===== src/rtl/uart_rx_if.sv =====
// uart_rx bus bundle: serial line in, received byte and status strobes out.
// master = receiver side, slave = line driver / byte consumer side.
interface uart_rx_if;
  logic       rx;
  logic [7:0] data_out;
  logic       valid;
  logic       frame_err;
  logic       busy;

  modport master (
    input  rx,
    output data_out,
    output valid,
    output frame_err,
    output busy
  );

  modport slave (
    output rx,
    input  data_out,
    input  valid,
    input  frame_err,
    input  busy
  );
endinterface


===== src/rtl/uart_rx.sv =====
// 8N1 UART receiver, CLOCK_DIV+1 cycles per bit, 2-flop input synchroniser.
// Define UART_RX_PARITY_EN for 8E1 framing with an even-parity check.
module uart_rx #(
  parameter int CLOCK_DIV = 104
) (
  input  logic      clock,
  input  logic      reset,
  uart_rx_if.master bus
);

  localparam logic [15:0] DIV  = 16'(CLOCK_DIV);
  localparam logic [15:0] HALF = 16'(CLOCK_DIV / 2);

  typedef enum logic [2:0] {
    S_IDLE,
    S_START,
    S_DATA,
    S_STOP,
    S_BREAK
`ifdef UART_RX_PARITY_EN
    , S_PARITY
`endif
  } state_t;

  state_t      state_q, state_d;
  logic [1:0]  sync_q, sync_d;
  logic [15:0] count_q, count_d;
  logic [2:0]  bit_q, bit_d;
  logic [7:0]  shift_q, shift_d;
  logic [7:0]  data_q, data_d;
  logic        valid_q, valid_d;
  logic        ferr_q, ferr_d;
  logic        rx_s;
  logic        par_err;
`ifdef UART_RX_PARITY_EN
  logic        par_err_q, par_err_d;
  assign par_err = par_err_q;
`else
  assign par_err = 1'b0;
`endif

  assign rx_s = sync_q[1];

  always_comb begin
    state_d = state_q;
    sync_d  = {sync_q[0], bus.rx};
    count_d = count_q + 16'd1;
    bit_d   = bit_q;
    shift_d = shift_q;
    data_d  = data_q;
    valid_d = 1'b0;
    ferr_d  = 1'b0;
`ifdef UART_RX_PARITY_EN
    par_err_d = par_err_q;
`endif
    unique case (state_q)
      S_IDLE: begin
        count_d = '0;
        if (!rx_s) state_d = S_START;
      end
      S_START: begin
        if (count_q == HALF) begin
          count_d = '0;
          bit_d   = '0;
          state_d = rx_s ? S_IDLE : S_DATA;
        end
      end
      S_DATA: begin
        if (count_q == DIV) begin
          count_d = '0;
          shift_d = {rx_s, shift_q[7:1]};
          bit_d   = bit_q + 3'd1;
          if (bit_q == 3'd7) begin
`ifdef UART_RX_PARITY_EN
            state_d = S_PARITY;
`else
            state_d = S_STOP;
`endif
          end
        end
      end
`ifdef UART_RX_PARITY_EN
      S_PARITY: begin
        if (count_q == DIV) begin
          count_d   = '0;
          par_err_d = ^{shift_q, rx_s};
          state_d   = S_STOP;
        end
      end
`endif
      S_STOP: begin
        if (count_q == DIV) begin
          count_d = '0;
          if (rx_s) begin
            if (par_err) begin
              ferr_d = 1'b1;
            end else begin
              valid_d = 1'b1;
              data_d  = shift_q;
            end
            state_d = S_IDLE;
          end else begin
            ferr_d  = 1'b1;
            state_d = S_BREAK;
          end
        end
      end
      // Hold off until the line returns high so a break cannot re-trigger.
      S_BREAK: begin
        count_d = '0;
        if (rx_s) state_d = S_IDLE;
      end
      default: begin
        count_d = '0;
        state_d = S_IDLE;
      end
    endcase
  end

  always_ff @(posedge clock or posedge reset) begin
    if (reset) begin
      state_q <= S_IDLE;
      sync_q  <= 2'b11;
      count_q <= '0;
      bit_q   <= '0;
      shift_q <= '0;
      data_q  <= '0;
      valid_q <= 1'b0;
      ferr_q  <= 1'b0;
`ifdef UART_RX_PARITY_EN
      par_err_q <= 1'b0;
`endif
    end else begin
      state_q <= state_d;
      sync_q  <= sync_d;
      count_q <= count_d;
      bit_q   <= bit_d;
      shift_q <= shift_d;
      data_q  <= data_d;
      valid_q <= valid_d;
      ferr_q  <= ferr_d;
`ifdef UART_RX_PARITY_EN
      par_err_q <= par_err_d;
`endif
    end
  end

  assign bus.data_out  = data_q;
  assign bus.valid     = valid_q;
  assign bus.frame_err = ferr_q;
  assign bus.busy      = (state_q != S_IDLE);

endmodule

===== src/flat_wrapper.sv =====
// flat-port wrapper written by rule: the top's interface ports become plain ports
module uart_rx_flat 
#(
  parameter int CLOCK_DIV = 104
)
  (clock, reset, bus_rx, bus_data_out, bus_valid, bus_frame_err, bus_busy);
  uart_rx_if bus_i ();
  input  logic clock;
  input  logic reset;
  input wire logic [$bits(bus_i.rx)-1:0] bus_rx;
  output wire logic [$bits(bus_i.data_out)-1:0] bus_data_out;
  output wire logic [$bits(bus_i.valid)-1:0] bus_valid;
  output wire logic [$bits(bus_i.frame_err)-1:0] bus_frame_err;
  output wire logic [$bits(bus_i.busy)-1:0] bus_busy;
  assign bus_i.rx = bus_rx;
  assign bus_data_out = bus_i.data_out;
  assign bus_valid = bus_i.valid;
  assign bus_frame_err = bus_i.frame_err;
  assign bus_busy = bus_i.busy;
  uart_rx #(.CLOCK_DIV(CLOCK_DIV)) u_core (.clock(clock), .reset(reset), .bus(bus_i));
endmodule

===== config.mk =====
export PLATFORM = ihp-sg13g2
export DESIGN_NAME = uart_rx_flat
export DESIGN_NICKNAME = d
export VERILOG_FILES = /design/src/rtl/uart_rx_if.sv /design/src/rtl/uart_rx.sv /design/src/flat_wrapper.sv
export SDC_FILE = /design/constraint.sdc
export NUM_CORES = 1
export LEC_CHECK = 0
export BUFFER_PORTS_ARGS = -buffer_cell sg13g2_buf_2
export CAP_MARGIN = 10
export CORE_MARGIN = 18
export CORE_UTILIZATION = 50
export DETAILED_ROUTE_END_ITERATION = 6
export PLACE_DENSITY = 0.77
export SLEW_MARGIN = 40
export SYNTH_ARGS = -nofsm -noshare
export SYNTH_HDL_FRONTEND = slang
export SYNTH_SLANG_ARGS = --single-unit
export TNS_END_PERCENT = 100

===== constraint.sdc =====
create_clock -name clock -period 2.5 [get_ports clock]
set_clock_uncertainty 0.2 [all_clocks]
set_input_delay 0.125 -clock clock [delete_from_list [all_inputs] [get_ports clock]]
set_output_delay 0.125 -clock clock [all_outputs]
set_load 0.005 [all_outputs]

# Yosys cells after proc, flatten, opt, wreduce, memory -nomap -nowiden
# Index checks and enable logic that the tools add are counted.
dict set report classes {
  n_eq_ne 13
  muxes 21
  addsub 2
  reduce_logical 8
}
# op n
set ops {}
lappend ops {{2-to-1 mux 16 bit} 2}
lappend ops {{case mux 16 bit (2 select lines)} 1}
lappend ops {{2-to-1 mux 3 bit} 9}
lappend ops {{adder 16 x 1 -> 16 bit, second input constant} 1}
lappend ops {{== test 16 x 6 -> 1 bit, second input constant} 1}
lappend ops {{== test 16 x 7 -> 1 bit, second input constant} 1}
lappend ops {{case mux 3 bit (5 select lines)} 1}
lappend ops {{inequality test 2 x 1 -> 1 bit, second input constant} 5}
lappend ops {{== test 3 x 2 -> 1 bit, second input constant} 2}
lappend ops {{== test 3 bit, second input constant} 2}
lappend ops {{2-to-1 mux 1 bit} 6}
lappend ops {{case mux 3 bit (2 select lines)} 1}
lappend ops {{AND reduction 3 bit} 2}
lappend ops {{AND reduction 6 bit} 1}
lappend ops {{adder 3 x 1 -> 3 bit, second input constant} 1}
lappend ops {{== test 3 x 1 -> 1 bit, second input constant} 1}
lappend ops {{logical NOT 3 bit} 1}
lappend ops {{nonzero test 3 bit} 1}
lappend ops {{2-to-1 mux 2 bit} 1}
lappend ops {{inequality test 2 bit, second input constant} 1}
lappend ops {{AND reduction 2 bit} 1}
lappend ops {{nonzero test 2 bit} 1}
lappend ops {{OR reduction 2 bit} 1}
dict set report totals {
  regBits 42
  output_inout_bits 11
  word_cells 52
  inputBits 3
}

# Logic depth before layout (Yosys ltp)
# Gate-level depths: netlist of the first run.
dict set report depth {
  ltp_word 4
  depth_mapped 6
  ltp_nobuf 5
}

# Worst setup path before layout of the first run
# No wires, ideal clock.
dict set report synth_path {
  path_type {register to register}
  from {register u_core.count_q[2]}
  to {register u_core.data_q[0] (netlist: u_core.bus.data_out[0])}
  path_stages_with_launch 7
  n_path_buf 1
  required_ps 2182
  arrival_time_ps 1060
  slack_ps 1122
  synth_period_minus_slack_ps 1378
  setup_ps 118
  path_cell_list {dfrbpq_1 -> or4_1 -> nor4_2 -> and2_1 -> nand4_1 -> buf_4 -> mux2_1}
}
dict set report synth_via {
  elab_chain_len 2
}
# element line
set synth_lines {}
lappend synth_lines {{start: declaration} uart_rx.sv:27} ;# logic [15:0] count_q, count_d;
lappend synth_lines {{start signal: assignment} uart_rx.sv:136} ;# count_q <= count_d;
lappend synth_lines {{== test 16 x 7 -> 1 bit} uart_rx.sv:92} ;# if (count_q == DIV) begin
lappend synth_lines {{AND reduction 3 bit (no source line)} n/a}
lappend synth_lines {{end signal: assignment} uart_rx.sv:139} ;# data_q <= data_d;
lappend synth_lines {{end: declaration} uart_rx.sv:30} ;# logic [7:0] data_q, data_d;
# No other way between the ends.
# A chain may end at the register's enable or synchronous reset.

# Worst setup path in the final report of the first run
dict set report layout_path {
  from {register u_core.count_q[2]}
  to {register u_core.data_q[2] (netlist: u_core.bus.data_out[2])}
}
# The elaborated chain is that of the path after synthesis.

==> flow_summary.html, run 1 <==
<table>
<tr><th>Metric</th><th>Value</th></tr>
<tr><th colspan="2">Floorplanning</th></tr>
<tr><td>Die span in y</td><td>119 um</td></tr>
<tr><td>Core area</td><td>6550 um^2</td></tr>
<tr><td>Chip width</td><td>119 um</td></tr>
<tr><td>Die Area</td><td>14200 um^2</td></tr>
<tr><td>Effective utilization at floorplan</td><td>52.9%</td></tr>
<tr><td>FP Rows</td><td>21</td></tr>
<tr><td>Number of ports placed on the die boundary</td><td>14</td></tr>
<tr><td># Taps</td><td>0</td></tr>
<tr><th colspan="2">Worst setup path</th></tr>
<tr><td>Kind of cell with the highest combined delay on the critical path</td><td>simple AND/OR/NAND/NOR gates</td></tr>
<tr><td>CP cell instances</td><td>or4_1 -&gt; nor4_2 -&gt; and2_1 -&gt; nand4_1 -&gt; buf_1 -&gt; mux2_1</td></tr>
<tr><td>Critical register-to-register path endpoint</td><td>u_core.bus.data_out[2]</td></tr>
<tr><td>Highest net fanout along the worst path</td><td>8</td></tr>
<tr><td>Largest stage delay on the critical path</td><td>230 ps</td></tr>
<tr><td>Setup crit start kind</td><td>flop</td></tr>
<tr><td>Beginning of the critical path</td><td>u_core.count_q[2]</td></tr>
<tr><td>Count of buffering cells on the critical path with inverters included</td><td>1</td></tr>
<tr><td>Critical Path RT</td><td>2410 ps</td></tr>
<tr><td>Worst R2R Path Depth</td><td>6</td></tr>
<tr><td>Slowest cell on crit path</td><td>sg13g2_or4_1</td></tr>
<tr><td>Crit path arrival time</td><td>1580 ps</td></tr>
<tr><td>Kind of end point of the critical path</td><td>flop</td></tr>
<tr><td>R2R Setup Slk</td><td>820 ps</td></tr>
<tr><td>Crit Reg-Reg Startpoint</td><td>u_core.count_q[2]</td></tr>
<tr><td>Number of gates on the worst path with buffers counted</td><td>6</td></tr>
<tr><td>Crit Path Category</td><td>reg2reg</td></tr>
<tr><th colspan="2">Clock network</th></tr>
<tr><td>Clock sink total</td><td>42</td></tr>
<tr><td>Worst-case clock buffer depth</td><td>2</td></tr>
<tr><td>Clk pin slew, worst setup/hold paths</td><td>50 ps</td></tr>
<tr><td>Root Buffer</td><td>sg13g2_buf_4</td></tr>
<tr><td>TritonCTS clock tree</td><td>built</td></tr>
<tr><td>Post-cts sizing count</td><td>0</td></tr>
<tr><td>Clock network latency to the later pin of the worst-skew pair</td><td>230 ps</td></tr>
<tr><td>Clock buffer count from CTS</td><td>9</td></tr>
<tr><td>Number of levels the H-tree was split into</td><td>3</td></tr>
<tr><th colspan="2">Timing</th></tr>
<tr><td>Setup TNS</td><td>0 ps</td></tr>
<tr><td>Transition time of the tightest slew-check pin</td><td>320 ps</td></tr>
<tr><td>Setup WS post-layout</td><td>823 ps</td></tr>
<tr><td>Highest Clock Rate</td><td>0.596 GHz</td></tr>
<tr><td>Minimum period implied by the final worst setup slack</td><td>1680 ps</td></tr>
<tr><td>Slew margin rel.</td><td>87.2%</td></tr>
<tr><td>Period utilisation layout</td><td>67.1%</td></tr>
<tr><td>Number of hold violations in the final report</td><td>0</td></tr>
<tr><td>Max-fanout violation count</td><td>0</td></tr>
<tr><td>Unrepaired setup endpoints after global routing</td><td>false</td></tr>
<tr><td>Setup violation total in the final timing report</td><td>0</td></tr>
<tr><td>Slew Viols, Final</td><td>0</td></tr>
<tr><th colspan="2">Power</th></tr>
<tr><td>Leakage</td><td>190 nW</td></tr>
<tr><td>Power density of the placed cells</td><td>394 nW/um^2</td></tr>
<tr><td>Worst ir drop on vdd</td><td>2.59 mV</td></tr>
<tr><th colspan="2">Routing</th></tr>
<tr><td>Detail-routed via count per cell</td><td>6.09</td></tr>
<tr><td>Residual DRC</td><td>0</td></tr>
<tr><td>Number of optimization iterations in the first detailed-route pass</td><td>4</td></tr>
<tr><td>Number of vias after detailed routing</td><td>1291</td></tr>
<tr><td>Detailed-routed wire length on Metal4</td><td>134 um</td></tr>
<tr><td>Routed wire length per instance</td><td>23.4 um</td></tr>
<tr><td>Wire length on Metal3</td><td>2.10 mm</td></tr>
<tr><td>Detailed router's first-iteration violation count</td><td>53</td></tr>
<tr><td>Wire length on Metal2</td><td>2.73 mm</td></tr>
<tr><td>Count of nets left with antenna violations after detail routing</td><td>0</td></tr>
<tr><td>Total Routed Length</td><td>4.97 mm</td></tr>
<tr><th colspan="2">Cells and area</th></tr>
<tr><td>Final nets</td><td>211</td></tr>
<tr><td>Ant. Diodes</td><td>0</td></tr>
<tr><td>Fraction of final layout cells with drive strength greater than 1</td><td>12.7%</td></tr>
<tr><td>Post-synthesis to final-layout area growth</td><td>10.5%</td></tr>
<tr><td>Count of fill cells added during filler insertion</td><td>334</td></tr>
<tr><th colspan="2">Worst hold path</th></tr>
<tr><td>Hold crit path type</td><td>in2async</td></tr>
<tr><th colspan="2">Placement</th></tr>
<tr><td>Post-placement worst setup slack</td><td>841 ps</td></tr>
<tr><td>HPWL after detailed placement</td><td>3.80 mm</td></tr>
<tr><td>Number of port buffers</td><td>13</td></tr>
<tr><td>Gpl congestion</td><td>0.447</td></tr>
<tr><th colspan="2">Job</th></tr>
<tr><td>Max Cap Viol</td><td>0</td></tr>
<tr><th colspan="2">Global routing</th></tr>
<tr><td>Pin count of the biggest net entering global routing</td><td>9</td></tr>
<tr><td>Wire length of the first global-routing pass</td><td>8.16 mm</td></tr>
<tr><td>Global-route congestion overflow total</td><td>0</td></tr>
<tr><td>GRT Total Usage</td><td>5.28%</td></tr>
<tr><td>Vias in the first global route</td><td>1365</td></tr>
<tr><td>Antenna violations before repair</td><td>0</td></tr>
<tr><th colspan="2">Synth</th></tr>
<tr><td>Biggest area consumer among synthesized cells</td><td>sg13g2_dfrbpq_1</td></tr>
<tr><td>Netlist Area Pre-Place</td><td>3470 um^2</td></tr>
<tr><td>Synth Net Count</td><td>177</td></tr>
<tr><td>Most area-consuming cells after synthesis</td><td>sg13g2_dfrbpq_1 59%, sg13g2_mux2_1 8.9%, sg13g2_nor2_1 4.2%, sg13g2_xor2_1 4.2%, sg13g2_nand2_1 2.9%</td></tr>
<tr><td>Share of the yosys chip area belonging to registers</td><td>59.3%</td></tr>
<tr><td>Cell count after synthesis</td><td>174</td></tr>
<tr><td>Flops &amp; latches, synth</td><td>42</td></tr>
<tr><td>Distinct cells, synth</td><td>27</td></tr>
<tr><td>Share of the synthesized area in the top cell type</td><td>59.3%</td></tr>
<tr><td>Average footprint of a synthesized cell</td><td>19.9 um^2</td></tr>
<tr><td>Ys Warns</td><td>1</td></tr>
<tr><th colspan="2">Status</th></tr>
<tr><td>Run status</td><td>finished, final reports clean</td></tr>
</table>
-- worst reg2reg max path: cells and delay by family, from the launching register on --
kind	cells	stage delay (ps)
and+or+nand+nor	4	750
DFF	1	220
muxes	1	170
buffers and inverters	1	210
-- worst max-delay path by stage --
stage	to	slack, ps
6_report	u_core.bus.data_out[2]	820
5_1_grt	u_core.bus.data_out[6]	710
4_1_cts	u_core.bus.data_out[2]	820
3_5_place_dp	u_core.bus.data_out[2]	840
3_3_place_gp	u_core.bus.data_out[1]	940
2_1_floorplan	u_core.bus.data_out[0]	1120
-- layout by cell type (no fill, tap or decap) --
cell | synthesis | final
sg13g2_and2_1 | 6 | 6
sg13g2_and3_1 | 2 | 2
sg13g2_buf_1 | 1 | 10
sg13g2_nor2b_1 | 4 | 4
sg13g2_nand3_1 | 6 | 6
sg13g2_or4_1 | 1 | 1
sg13g2_a22oi_1 | 4 | 4
sg13g2_inv_1 | 10 | 16
sg13g2_nand2b_1 | 5 | 5
sg13g2_dlygate4sd3_1 | 0 | 2
sg13g2_nand4_1 | 3 | 3
sg13g2_xnor2_1 | 5 | 5
sg13g2_dfrbpq_1 | 42 | 42
sg13g2_and4_2 | 1 | 1
sg13g2_a21oi_1 | 6 | 6
sg13g2_buf_4 | 1 | 9
sg13g2_or2_1 | 1 | 1
sg13g2_o21ai_1 | 5 | 5
sg13g2_nor4_2 | 2 | 2
sg13g2_mux2_1 | 17 | 17
sg13g2_a21o_1 | 1 | 1
sg13g2_nand2_1 | 14 | 14
sg13g2_nor3_1 | 2 | 2
sg13g2_nor4_1 | 3 | 3
sg13g2_nor2_1 | 20 | 20
sg13g2_xor2_1 | 10 | 10
sg13g2_nor2b_2 | 1 | 1
sg13g2_buf_2 | 1 | 14
-- metal layers --
metal / track usage [%] / up-vias / share of wire, %
Metal1: - / 693 / -
Metal2: 13.8 / 582 / 55
Metal3: 7.88 / 16 / 42
Metal4: 0.168 / 0 / 2.7
Metal5: 0 / - / 0
-- cells in the mapped netlist --
library cell      n
sg13g2_dfrbpq_1  42
sg13g2_nor2_1    20
sg13g2_mux2_1    17
sg13g2_nand2_1   14
sg13g2_inv_1     10
sg13g2_xor2_1    10
sg13g2_a21oi_1    6
sg13g2_and2_1     6
sg13g2_nand3_1    6
sg13g2_nand2b_1   5
sg13g2_o21ai_1    5
sg13g2_xnor2_1    5
sg13g2_a22oi_1    4
sg13g2_nor2b_1    4
sg13g2_nand4_1    3
sg13g2_nor4_1     3
sg13g2_and3_1     2
sg13g2_nor3_1     2
sg13g2_nor4_2     2
sg13g2_a21o_1     1
sg13g2_and4_2     1
sg13g2_buf_1      1
sg13g2_buf_2      1
sg13g2_buf_4      1
sg13g2_nor2b_2    1
sg13g2_or2_1      1
sg13g2_or4_1      1
-- through the flow --
step	power [mW]	std cells	hold slack (ps)	instance area [um^2]	util, %
floorplan	1.17	174	-24.2	3470	-
detailed placement	1.23	195	-13.2	3640	55.5
global route	1.57	212	33.5	3830	58.5
finish	1.51	212	33.5	3830	58.5
global placement	1.22	195	-15.9	3640	55.5
CTS	1.52	212	31.1	3830	58.5
-- area by class of cell --
class	instances	area, um^2	area share, %
flip-flops and latches	42	2060	53.7
multi-input cells	119	1320	34.6
repair buffers	26	232	6.06
clock buffers	9	131	3.41
inverters	10	54.4	1.42
clock inverters	6	32.7	0.852
-- flip-flops by register name, indices dropped and copies added, names as in the netlist --
signal,cells
u_core.bit_q,3
u_core.bus.data_out,8
u_core.bus.frame_err,1
u_core.bus.valid,1
u_core.count_q,16
u_core.shift_q,8
u_core.state_q,3
u_core.sync_q,2
-- power by group --
group	switching (mW)	internal, mW
logic	0.110	0.0894
registers	0.0437	0.981
clock network	0.145	0.139
-- repair_timing --
item | in CTS | in global routing
hold endpoints to repair | 2 | 0
hold buffers | 2 | 0
setup buffers | 0 | 0
-- cell families after synthesis --
group / count (synthesis) / synth area share, %
and+or+nand+nor: 71 / 18.5
buffers and inverters: 13 / 2.46
xor gates and xnor gates: 15 / 6.28
DFF: 42 / 59.3
muxes: 17 / 8.90
AOI/OAI and AO/OA: 16 / 4.50
Power figures use the tool's default switching activity.
==> run 2: changes to the inputs <==
--- a/config.mk
+++ b/config.mk
@@ -5,12 +5,13 @@
 export SDC_FILE = /design/constraint.sdc
 export NUM_CORES = 1
 export LEC_CHECK = 0
+export ABC_AREA = 1
 export BUFFER_PORTS_ARGS = -buffer_cell sg13g2_buf_2
 export CAP_MARGIN = 10
 export CORE_MARGIN = 18
 export CORE_UTILIZATION = 50
 export DETAILED_ROUTE_END_ITERATION = 6
-export PLACE_DENSITY = 0.77
+export PLACE_DENSITY = 0.8
 export SLEW_MARGIN = 40
 export SYNTH_ARGS = -nofsm -noshare
 export SYNTH_HDL_FRONTEND = slang
==> constraint.sdc (replaced) <==
create_clock -name clock -period 1.45 [get_ports clock]
set_clock_uncertainty 0.2 [all_clocks]
set_input_delay 0.0725 -clock clock [delete_from_list [all_inputs] [get_ports clock]]
set_output_delay 0.0725 -clock clock [all_outputs]
set_load 0.005 [all_outputs]
==> flow_summary.html, run 2 <==
<table>
<tr><th>Metric</th><th>Value</th></tr>
<tr><th colspan="2">Status</th></tr>
<tr><td>Run status</td><td>finished, final reports clean</td></tr>
<tr><th colspan="2">Global routing</th></tr>
<tr><td>Pin count of the biggest net entering global routing</td><td>9 (unchanged)</td></tr>
<tr><td>Wire length of the first global-routing pass</td><td>8.00 mm (-1.9%)</td></tr>
<tr><td>Global-route congestion overflow total</td><td>0 (unchanged)</td></tr>
<tr><td>GRT Total Usage</td><td>5.17% (-0.12 points)</td></tr>
<tr><td>Antenna violations before repair</td><td>0 (unchanged)</td></tr>
<tr><td>Vias in the first global route</td><td>1432 (+4.9%)</td></tr>
<tr><th colspan="2">Timing</th></tr>
<tr><td>Setup WS post-layout</td><td>39.5 ps (-784 ps)</td></tr>
<tr><td>Number of hold violations in the final report</td><td>0 (unchanged)</td></tr>
<tr><td>Slew margin rel.</td><td>90.4% (+3.1 points)</td></tr>
<tr><td>Minimum period implied by the final worst setup slack</td><td>1410 ps (-266 ps)</td></tr>
<tr><td>Unrepaired setup endpoints after global routing</td><td>true</td></tr>
<tr><td>Setup TNS</td><td>0 ps (unchanged)</td></tr>
<tr><td>Max-fanout violation count</td><td>0 (unchanged)</td></tr>
<tr><td>Setup violation total in the final timing report</td><td>0 (unchanged)</td></tr>
<tr><td>Hold WS</td><td>5.03 ps (-28.4 ps)</td></tr>
<tr><td>Slew Viols, Final</td><td>0 (unchanged)</td></tr>
<tr><td>Period utilisation layout</td><td>97.3% (+30 points)</td></tr>
<tr><td>Highest Clock Rate</td><td>0.709 GHz (+19%)</td></tr>
<tr><td>Transition time of the tightest slew-check pin</td><td>242 ps (-78.3 ps)</td></tr>
<tr><th colspan="2">Routing</th></tr>
<tr><td>Residual DRC</td><td>0 (unchanged)</td></tr>
<tr><td>Total Routed Length</td><td>5.03 mm (+1.2%)</td></tr>
<tr><td>Detailed router's first-iteration violation count</td><td>67 (+26%)</td></tr>
<tr><td>Wire length on Metal3</td><td>2.09 mm (-0.76%)</td></tr>
<tr><td>Number of optimization iterations in the first detailed-route pass</td><td>4 (unchanged)</td></tr>
<tr><td>Detail-routed via count per cell</td><td>5.60 (-8.0%)</td></tr>
<tr><td>Routed wire length per instance</td><td>19.3 um (-18%)</td></tr>
<tr><td>Count of nets left with antenna violations after detail routing</td><td>0 (unchanged)</td></tr>
<tr><td>Number of vias after detailed routing</td><td>1462 (+13%)</td></tr>
<tr><td>Wire length on Metal2</td><td>2.87 mm (+5.0%)</td></tr>
<tr><td>Detailed-routed wire length on Metal4</td><td>74 um (-45%)</td></tr>
<tr><th colspan="2">Synth</th></tr>
<tr><td>Ys Warns</td><td>1 (unchanged)</td></tr>
<tr><td>Flops &amp; latches, synth</td><td>42 (unchanged)</td></tr>
<tr><td>Netlist Area Pre-Place</td><td>3350 um^2 (-3.4%)</td></tr>
<tr><td>Cell count after synthesis</td><td>199 (+14%)</td></tr>
<tr><td>Most area-consuming cells after synthesis</td><td>sg13g2_dfrbpq_1 61%, sg13g2_nand2_1 6.5%, sg13g2_o21ai_1 6.0%, sg13g2_nor2_1 5.0%, sg13g2_inv_1 4.6%</td></tr>
<tr><td>Most used flip-flop cell after synthesis</td><td>sg13g2_dfrbpq_1</td></tr>
<tr><td>Distinct cells, synth</td><td>24 (-11%)</td></tr>
<tr><td>Most used standard cells in the synthesized netlist</td><td>42 x sg13g2_dfrbpq_1, 30 x sg13g2_nand2_1, 28 x sg13g2_inv_1, 23 x sg13g2_nor2_1, 22 x sg13g2_o21ai_1</td></tr>
<tr><td>Biggest area consumer among synthesized cells</td><td>sg13g2_dfrbpq_1</td></tr>
<tr><td>Dominant cell by count in the synthesized netlist</td><td>sg13g2_dfrbpq_1</td></tr>
<tr><td>Share of the synthesized area in the top cell type</td><td>61.4% (+2.1 points)</td></tr>
<tr><td>Synth Net Count</td><td>202 (+14%)</td></tr>
<tr><td>Average footprint of a synthesized cell</td><td>16.8 um^2 (-16%)</td></tr>
<tr><td>Share of the yosys chip area belonging to registers</td><td>61.4% (+2.1 points)</td></tr>
<tr><th colspan="2">Placement</th></tr>
<tr><td>Number of port buffers</td><td>13 (unchanged)</td></tr>
<tr><td>HPWL after detailed placement</td><td>3.60 mm (-5.3%)</td></tr>
<tr><td>Post-placement worst setup slack</td><td>-58.5 ps (-900 ps)</td></tr>
<tr><td>Gpl congestion</td><td>0.454 (+1.5%)</td></tr>
<tr><td>Placed cell area</td><td>3710 um^2 (+2.0%)</td></tr>
<tr><th colspan="2">Clock network</th></tr>
<tr><td>Root Buffer</td><td>sg13g2_buf_4</td></tr>
<tr><td>Clk pin slew, worst setup/hold paths</td><td>40 ps (about the same)</td></tr>
<tr><td>Worst-case clock buffer depth</td><td>2 (unchanged)</td></tr>
<tr><td>Number of levels the H-tree was split into</td><td>3 (unchanged)</td></tr>
<tr><td>Clock buffer count from CTS</td><td>9 (unchanged)</td></tr>
<tr><td>TritonCTS clock tree</td><td>built</td></tr>
<tr><td>Clock network latency to the later pin of the worst-skew pair</td><td>230 ps (about the same)</td></tr>
<tr><td>Clock sink total</td><td>42 (unchanged)</td></tr>
<tr><th colspan="2">Floorplanning</th></tr>
<tr><td>FP Rows</td><td>21 (unchanged)</td></tr>
<tr><td>Chip width</td><td>118 um (-1.2%)</td></tr>
<tr><td>Die span in y</td><td>118 um (-1.2%)</td></tr>
<tr><td>Number of ports placed on the die boundary</td><td>14 (unchanged)</td></tr>
<tr><td>Effective utilization at floorplan</td><td>51.7% (-1.2 points)</td></tr>
<tr><td># Taps</td><td>0 (unchanged)</td></tr>
<tr><td>Core area</td><td>6480 um^2 (-1.2%)</td></tr>
<tr><td>Die Area</td><td>13900 um^2 (-2.4%)</td></tr>
<tr><th colspan="2">Worst hold path</th></tr>
<tr><td>Hold crit path type</td><td>in2async</td></tr>
<tr><th colspan="2">Cells and area</th></tr>
<tr><td>Post-layout instance area</td><td>4040 um^2 (+5.5%)</td></tr>
<tr><td>Most common cell after layout, fill and taps aside</td><td>sg13g2_dfrbpq_1</td></tr>
<tr><td>Commonest non-fill, non-tap cells in the layout</td><td>35 x sg13g2_dfrbpq_1, 32 x sg13g2_inv_1, 30 x sg13g2_nand2_1</td></tr>
<tr><td>Final nets</td><td>260 (+23%)</td></tr>
<tr><td>Post-synthesis to final-layout area growth</td><td>20.7%</td></tr>
<tr><td>Ant. Diodes</td><td>0 (unchanged)</td></tr>
<tr><td>Fraction of final layout cells with drive strength greater than 1</td><td>22.2% (+9.5 points)</td></tr>
<tr><td>Register containing the most flip-flops in the final layout</td><td>u_core.count_q</td></tr>
<tr><td>Flip-flop count of the largest register after layout</td><td>16 (unchanged)</td></tr>
<tr><th colspan="2">Worst setup path</th></tr>
<tr><td>Kind of end point of the critical path</td><td>flop</td></tr>
<tr><td>CP cell instances</td><td>nor4_2 -&gt; and3_1 -&gt; nand3_1 -&gt; buf_4 -&gt; nor2_2 -&gt; o21ai_1 -&gt; buf_1 -&gt; o21ai_1</td></tr>
<tr><td>Number of gates on the worst path with buffers counted</td><td>8 (+2)</td></tr>
<tr><td>Crit Path Category</td><td>reg2reg</td></tr>
<tr><td>Slowest cell on crit path</td><td>sg13g2_dfrbpq_2</td></tr>
<tr><td>Setup crit start kind</td><td>flop</td></tr>
<tr><td>Count of buffering cells on the critical path with inverters included</td><td>2 (+1)</td></tr>
<tr><td>Crit path arrival time</td><td>1310 ps (-270 ps)</td></tr>
<tr><td>Critical Path RT</td><td>1350 ps (-1060 ps)</td></tr>
<tr><td>Kind of cell with the highest combined delay on the critical path</td><td>simple AND/OR/NAND/NOR gates</td></tr>
<tr><td>Largest stage delay on the critical path</td><td>190 ps (-40 ps)</td></tr>
<tr><td>Most frequent CP cell</td><td>sg13g2_o21ai_1</td></tr>
<tr><td>Highest net fanout along the worst path</td><td>4 (-4)</td></tr>
<tr><td>Worst R2R Path Depth</td><td>8 (+2)</td></tr>
<tr><th colspan="2">Power</th></tr>
<tr><td>Leakage</td><td>174 nW (-8.7%)</td></tr>
<tr><td>Power density of the placed cells</td><td>655 nW/um^2 (+66%)</td></tr>
<tr><td>Worst ir drop on vdd</td><td>5.64 mV (+120%)</td></tr>
<tr><th colspan="2">Job</th></tr>
<tr><td>Max Cap Viol</td><td>0 (unchanged)</td></tr>
</table>
## run 2: cell count changes after synthesis, moves of 4 or more
cell             change
sg13g2_nand2b_1      -4
sg13g2_o21ai_1      +17
sg13g2_xnor2_1       -5
sg13g2_nor3_1       +13
sg13g2_inv_1        +18
sg13g2_a22oi_1       -4
sg13g2_nand2_1      +16
sg13g2_mux2_1       -16
sg13g2_xor2_1        -9
## run 2: final cells by class
type / count / area, um^2
fillers: 326 / 2430
multi-input cells: 126 / 1160
clock buffers: 9 / 131
clock inverters: 6 / 32.7
inverters: 29 / 167
flip-flops and latches: 42 / 2070
repair buffers: 49 / 484
## run 2: timing repair
item / 4_1_cts / 5_1_grt
endpoints found under the setup margin: 9 / 24
gates resized for setup: 1 / 18
hold buffers: 2 / 0
endpoints found under the hold margin: 2 / 0
pin swaps: 0 / 6
setup buffers: 1 / 7
## run 2: worst paths after layout
check / slack (ps) / endpoint / start
worst max-delay path: 40 / u_core.bit_q[2] / u_core.count_q[12]
worst min-delay path: 5 / u_core.shift_q[4] / reset
worst max register to register: 40 / u_core.bit_q[2] / u_core.count_q[12]
worst min register to register: 90 / u_core.shift_q[2] / u_core.shift_q[3]
max in group asynchronous: 730 / u_core.count_q[1] / reset
min in group clock: 90 / u_core.shift_q[2] / u_core.shift_q[3]
## run 2: cell families (layout without fill, tap and decap cells)
family / count (synthesis) / in the layout / synth area share [%]
and+or+nand+nor: 95 / 95 / 24.5
DFF: 42 / 42 / 61.4
buffers and inverters: 31 / 93 / 5.25
AOI/OAI and AO/OA: 29 / 29 / 7.85
xor gates and xnor gates: 1 / 1 / 0.433
muxes: 1 / 1 / 0.542
## run 2: where the power goes
| group | total [mW] | internal, mW | switching (mW) |
|---|---|---|---|
| Sequential | 1.71 | 1.66 | 0.0455 |
| Clock | 0.495 | 0.240 | 0.255 |
| Combinational | 0.443 | 0.165 | 0.277 |
| Total | 2.65 | 2.07 | 0.578 |
## run 2: worst reg2reg max path, stage delays in order, from the launching register on
cell             delay (ps)
sg13g2_dfrbpq_2         190
sg13g2_nor4_2           140
sg13g2_and3_1           150
sg13g2_nand3_1           80
sg13g2_buf_4            100
sg13g2_nor2_2            70
sg13g2_o21ai_1          150
sg13g2_buf_1            120
sg13g2_o21ai_1           80
## run 2: layer usage
metal / share of wire, % / GRT usage [%] / vias to the layer above
Metal1: - / - / 804
Metal2: 57 / 13.8 / 641
Metal3: 41 / 7.66 / 17
Metal4: 1.5 / 0 / 0
Metal5: 0 / 0 / -
## run 2: through the flow
step,power (mW),cells,utilization [%]
6_report,2.65,261,62.4
5_1_grt,2.77,261,62.4
4_1_cts,2.62,254,60.6
3_5_place_dp,2.12,236,57.3
3_3_place_gp,2.11,236,57.3
2_1_floorplan,1.98,199,-
==> run 3: changes to the inputs <==
--- a/config.mk
+++ b/config.mk
@@ -8,8 +8,10 @@
 export ABC_AREA = 1
 export BUFFER_PORTS_ARGS = -buffer_cell sg13g2_buf_2
 export CAP_MARGIN = 10
-export CORE_MARGIN = 18
+export CORE_ASPECT_RATIO = 0.6
+export CORE_MARGIN = 20
 export CORE_UTILIZATION = 50
+export CTS_BUF_LIST = sg13g2_buf_8
 export DETAILED_ROUTE_END_ITERATION = 6
 export PLACE_DENSITY = 0.8
 export SLEW_MARGIN = 40
==> flow_summary.html, run 3 (synthesis gave the netlist of run 2 again) <==
<table>
<tr><th>Metric</th><th>Value</th></tr>
<tr><th colspan="2">Floorplanning</th></tr>
<tr><td>Effective utilization at floorplan</td><td>52.7% (+0.97 points)</td></tr>
<tr><td>Die span in y</td><td>103 um (-12%)</td></tr>
<tr><td>FP Rows</td><td>16 (-24%)</td></tr>
<tr><td>Chip width</td><td>146 um (+24%)</td></tr>
<tr><td>Die Area</td><td>15100 um^2 (+8.4%)</td></tr>
<tr><td># Taps</td><td>0 (unchanged)</td></tr>
<tr><td>Core area</td><td>6360 um^2 (-1.8%)</td></tr>
<tr><td>Number of ports placed on the die boundary</td><td>14 (unchanged)</td></tr>
<tr><th colspan="2">Power</th></tr>
<tr><td>Leakage</td><td>157 nW (-9.9%)</td></tr>
<tr><td>Worst ir drop on vdd</td><td>7.88 mV (+40%)</td></tr>
<tr><td>Power density of the placed cells</td><td>680 nW/um^2 (+3.8%)</td></tr>
<tr><td>Total power of the final layout</td><td>2.97 mW (+12%)</td></tr>
<tr><th colspan="2">Worst setup path</th></tr>
<tr><td>Crit Reg-Reg Startpoint</td><td>u_core.count_q[10]</td></tr>
<tr><td>Kind of end point of the critical path</td><td>flop</td></tr>
<tr><td>Worst R2R Path Depth</td><td>8 (unchanged)</td></tr>
<tr><td>Crit Path Category</td><td>reg2reg</td></tr>
<tr><td>Setup crit start kind</td><td>flop</td></tr>
<tr><td>Critical Path RT</td><td>1300 ps (-50 ps)</td></tr>
<tr><td>Highest net fanout along the worst path</td><td>5 (+1)</td></tr>
<tr><td>Crit path arrival time</td><td>1420 ps (+110 ps)</td></tr>
<tr><td>R2R Setup Slk</td><td>-120 ps (-160 ps)</td></tr>
<tr><td>Critical register-to-register path endpoint</td><td>u_core.bit_q[0]</td></tr>
<tr><th colspan="2">Cells and area</th></tr>
<tr><td>Total area of multi-input combinational cells</td><td>1210 um^2 (+4.1%)</td></tr>
<tr><td>Ant. Diodes</td><td>0 (unchanged)</td></tr>
<tr><td>Post-synthesis to final-layout area growth</td><td>30.3%</td></tr>
<tr><td>Fraction of final layout cells with drive strength greater than 1</td><td>25.0% (+2.8 points)</td></tr>
<tr><td>Most common cell after layout, fill and taps aside</td><td>sg13g2_buf_1</td></tr>
<tr><td>Storage element area</td><td>2070 um^2 (-0.18%)</td></tr>
<tr><td>Count of fill cells added during filler insertion</td><td>280 (-14%)</td></tr>
<tr><td>Register containing the most flip-flops in the final layout</td><td>u_core.count_q</td></tr>
<tr><td>Commonest non-fill, non-tap cells in the layout</td><td>45 x sg13g2_buf_1, 37 x sg13g2_dfrbpq_1, 31 x sg13g2_inv_1</td></tr>
<tr><td>Final nets</td><td>283 (+8.8%)</td></tr>
<tr><td>Flip-flop count of the largest register after layout</td><td>16 (unchanged)</td></tr>
<tr><th colspan="2">Timing</th></tr>
<tr><td>Hold WS</td><td>63.8 ps (+58.8 ps)</td></tr>
<tr><td>Setup WS post-layout</td><td>-120 ps (-159 ps)</td></tr>
<tr><td>Number of hold violations in the final report</td><td>0 (unchanged)</td></tr>
<tr><td>Slew Viols, Final</td><td>0 (unchanged)</td></tr>
<tr><td>Setup TNS</td><td>-1110 ps (-1110 ps)</td></tr>
<tr><td>Transition time of the tightest slew-check pin</td><td>243 ps (+1.38 ps)</td></tr>
<tr><td>Slew margin rel.</td><td>90.3% (about the same)</td></tr>
<tr><td>Minimum period implied by the final worst setup slack</td><td>1570 ps (+159 ps)</td></tr>
<tr><td>Max-fanout violation count</td><td>0 (unchanged)</td></tr>
<tr><td>Unrepaired setup endpoints after global routing</td><td>true</td></tr>
<tr><td>Setup violation total in the final timing report</td><td>26 (+26)</td></tr>
<tr><td>Period utilisation layout</td><td>108% (+11 points)</td></tr>
<tr><td>Highest Clock Rate</td><td>0.637 GHz (-10%)</td></tr>
<tr><th colspan="2">Worst hold path</th></tr>
<tr><td>Hold crit path type</td><td>reg2reg</td></tr>
<tr><td>Terminating pin of the worst hold path</td><td>u_core.count_q[0]</td></tr>
<tr><td>Worst hold path stage count</td><td>1</td></tr>
<tr><td>Critical hold path startpoint</td><td>u_core.count_q[0]</td></tr>
<tr><th colspan="2">Global routing</th></tr>
<tr><td>Antenna violations before repair</td><td>0 (unchanged)</td></tr>
<tr><td>GRT Total Usage</td><td>5.79% (+0.62 points)</td></tr>
<tr><td>Global-route congestion overflow total</td><td>0 (unchanged)</td></tr>
<tr><td>Vias in the first global route</td><td>1597 (+12%)</td></tr>
<tr><td>Pin count of the biggest net entering global routing</td><td>9 (unchanged)</td></tr>
<tr><td>Wire length of the first global-routing pass</td><td>9.73 mm (+22%)</td></tr>
<tr><th colspan="2">Job</th></tr>
<tr><td>Max Cap Viol</td><td>0 (unchanged)</td></tr>
<tr><th colspan="2">Clock network</th></tr>
<tr><td>Number of levels the H-tree was split into</td><td>3 (unchanged)</td></tr>
<tr><td>Clock buffer count from CTS</td><td>9 (unchanged)</td></tr>
<tr><td>Worst-case clock buffer depth</td><td>2 (unchanged)</td></tr>
<tr><td>Clock sink total</td><td>42 (unchanged)</td></tr>
<tr><td>Clock network latency to the later pin of the worst-skew pair</td><td>170 ps (-60 ps)</td></tr>
<tr><td>Clk pin slew, worst setup/hold paths</td><td>30 ps (about the same)</td></tr>
<tr><td>TritonCTS clock tree</td><td>built</td></tr>
<tr><td>Root Buffer</td><td>sg13g2_buf_8</td></tr>
<tr><th colspan="2">Placement</th></tr>
<tr><td>Number of port buffers</td><td>13 (unchanged)</td></tr>
<tr><td>Gpl congestion</td><td>0.468 (+3.2%)</td></tr>
<tr><td>HPWL after detailed placement</td><td>4.17 mm (+16%)</td></tr>
<tr><th colspan="2">Status</th></tr>
<tr><td>Failing checks</td><td>setup timing</td></tr>
<tr><td>Run status</td><td>finished, violations left</td></tr>
<tr><th colspan="2">Routing</th></tr>
<tr><td>Number of vias after detailed routing</td><td>1636 (+12%)</td></tr>
<tr><td>Total Routed Length</td><td>6.36 mm (+27%)</td></tr>
<tr><td>Residual DRC</td><td>0 (unchanged)</td></tr>
<tr><td>Number of optimization iterations in the first detailed-route pass</td><td>4 (unchanged)</td></tr>
<tr><td>Detailed router's first-iteration violation count</td><td>128 (+91%)</td></tr>
<tr><td>Detail-routed via count per cell</td><td>5.76 (+2.8%)</td></tr>
<tr><td>Routed wire length per instance</td><td>22.4 um (+16%)</td></tr>
<tr><td>Count of nets left with antenna violations after detail routing</td><td>0 (unchanged)</td></tr>
</table>
run 3: cell count changes in the layout (fill, tap and decap cells not counted), moves of 4 or more:
cell / before / now
sg13g2_buf_8: 3 / 13
sg13g2_nand2_1: 30 / 23
sg13g2_buf_4: 13 / 0
sg13g2_buf_1: 22 / 45
sg13g2_nor2_1: 21 / 17
sg13g2_nand2_2: 2 / 9
sg13g2_nor2_2: 3 / 7
run 3: worst max-delay path by stage:
stage	depth (start not counted)	end	slack (ps)	from
CTS	9	u_core.shift_q[4]	-30	u_core.count_q[14]
finish	8	u_core.bit_q[0]	-120	u_core.count_q[10]
global placement	9	u_core.shift_q[4]	-40	u_core.count_q[12]
detailed placement	9	u_core.bit_q[1]	-110	u_core.count_q[12]
floorplan	9	u_core.count_q[15]	-40	u_core.count_q[0]
global route	9	u_core.bit_q[1]	-260	u_core.count_q[10]
run 3: routing by layer:
layer | GRT usage [%] | vias up | routed length (um)
Metal1 | - | 847 | -
Metal2 | 14.3 | 745 | 3380
Metal3 | 9.45 | 44 | 2740
Metal4 | 0 | 0 | 243
Metal5 | 0 | - | 0
run 3: metrics by stage:
step | cell area, um^2 | cells | utilization [%] | setup slack (ps)
after floorplan | 3350 | 199 | - | -42.3
after global placement | 3710 | 242 | 58.3 | -36.8
after detailed placement | 3710 | 242 | 58.3 | -113
after CTS | 4120 | 272 | 64.7 | -30.3
after global routing | 4360 | 284 | 68.6 | -260
final | 4360 | 284 | 68.6 | -120
run 3: final cells by class:
cell class / instances / area share [%]
flip-flops and latches: 42 / 47.4
multi-input cells: 126 / 27.7
repair buffers: 72 / 15.6
clock buffers: 9 / 4.86
inverters: 29 / 3.78
clock inverters: 6 / 0.748
run 3: report_power, final:
group,internal (mW),switching [mW]
combinational,0.177,0.317
clock,0.468,0.300
sequential,1.67,0.0346
total,2.31,0.651
run 3: critical path: stages (launching register included):
cell and delay, ps:
sg13g2_dfrbpq_1 200, sg13g2_nor4_1 150, sg13g2_and3_1 160, sg13g2_nand3_1 140
sg13g2_buf_2 130, sg13g2_nor2_2 90, sg13g2_o21ai_1 150, sg13g2_buf_1 100
sg13g2_mux2_1 110
run 3: timing repair:
action / 4_1_cts / 5_1_grt
resized for setup: 8 / 34
pin swaps: 4 / 10
endpoints found under the hold margin: 2 / 0
hold buffers: 2 / 0
setup endpoints to repair: 24 / 31
setup buffers: 13 / 17
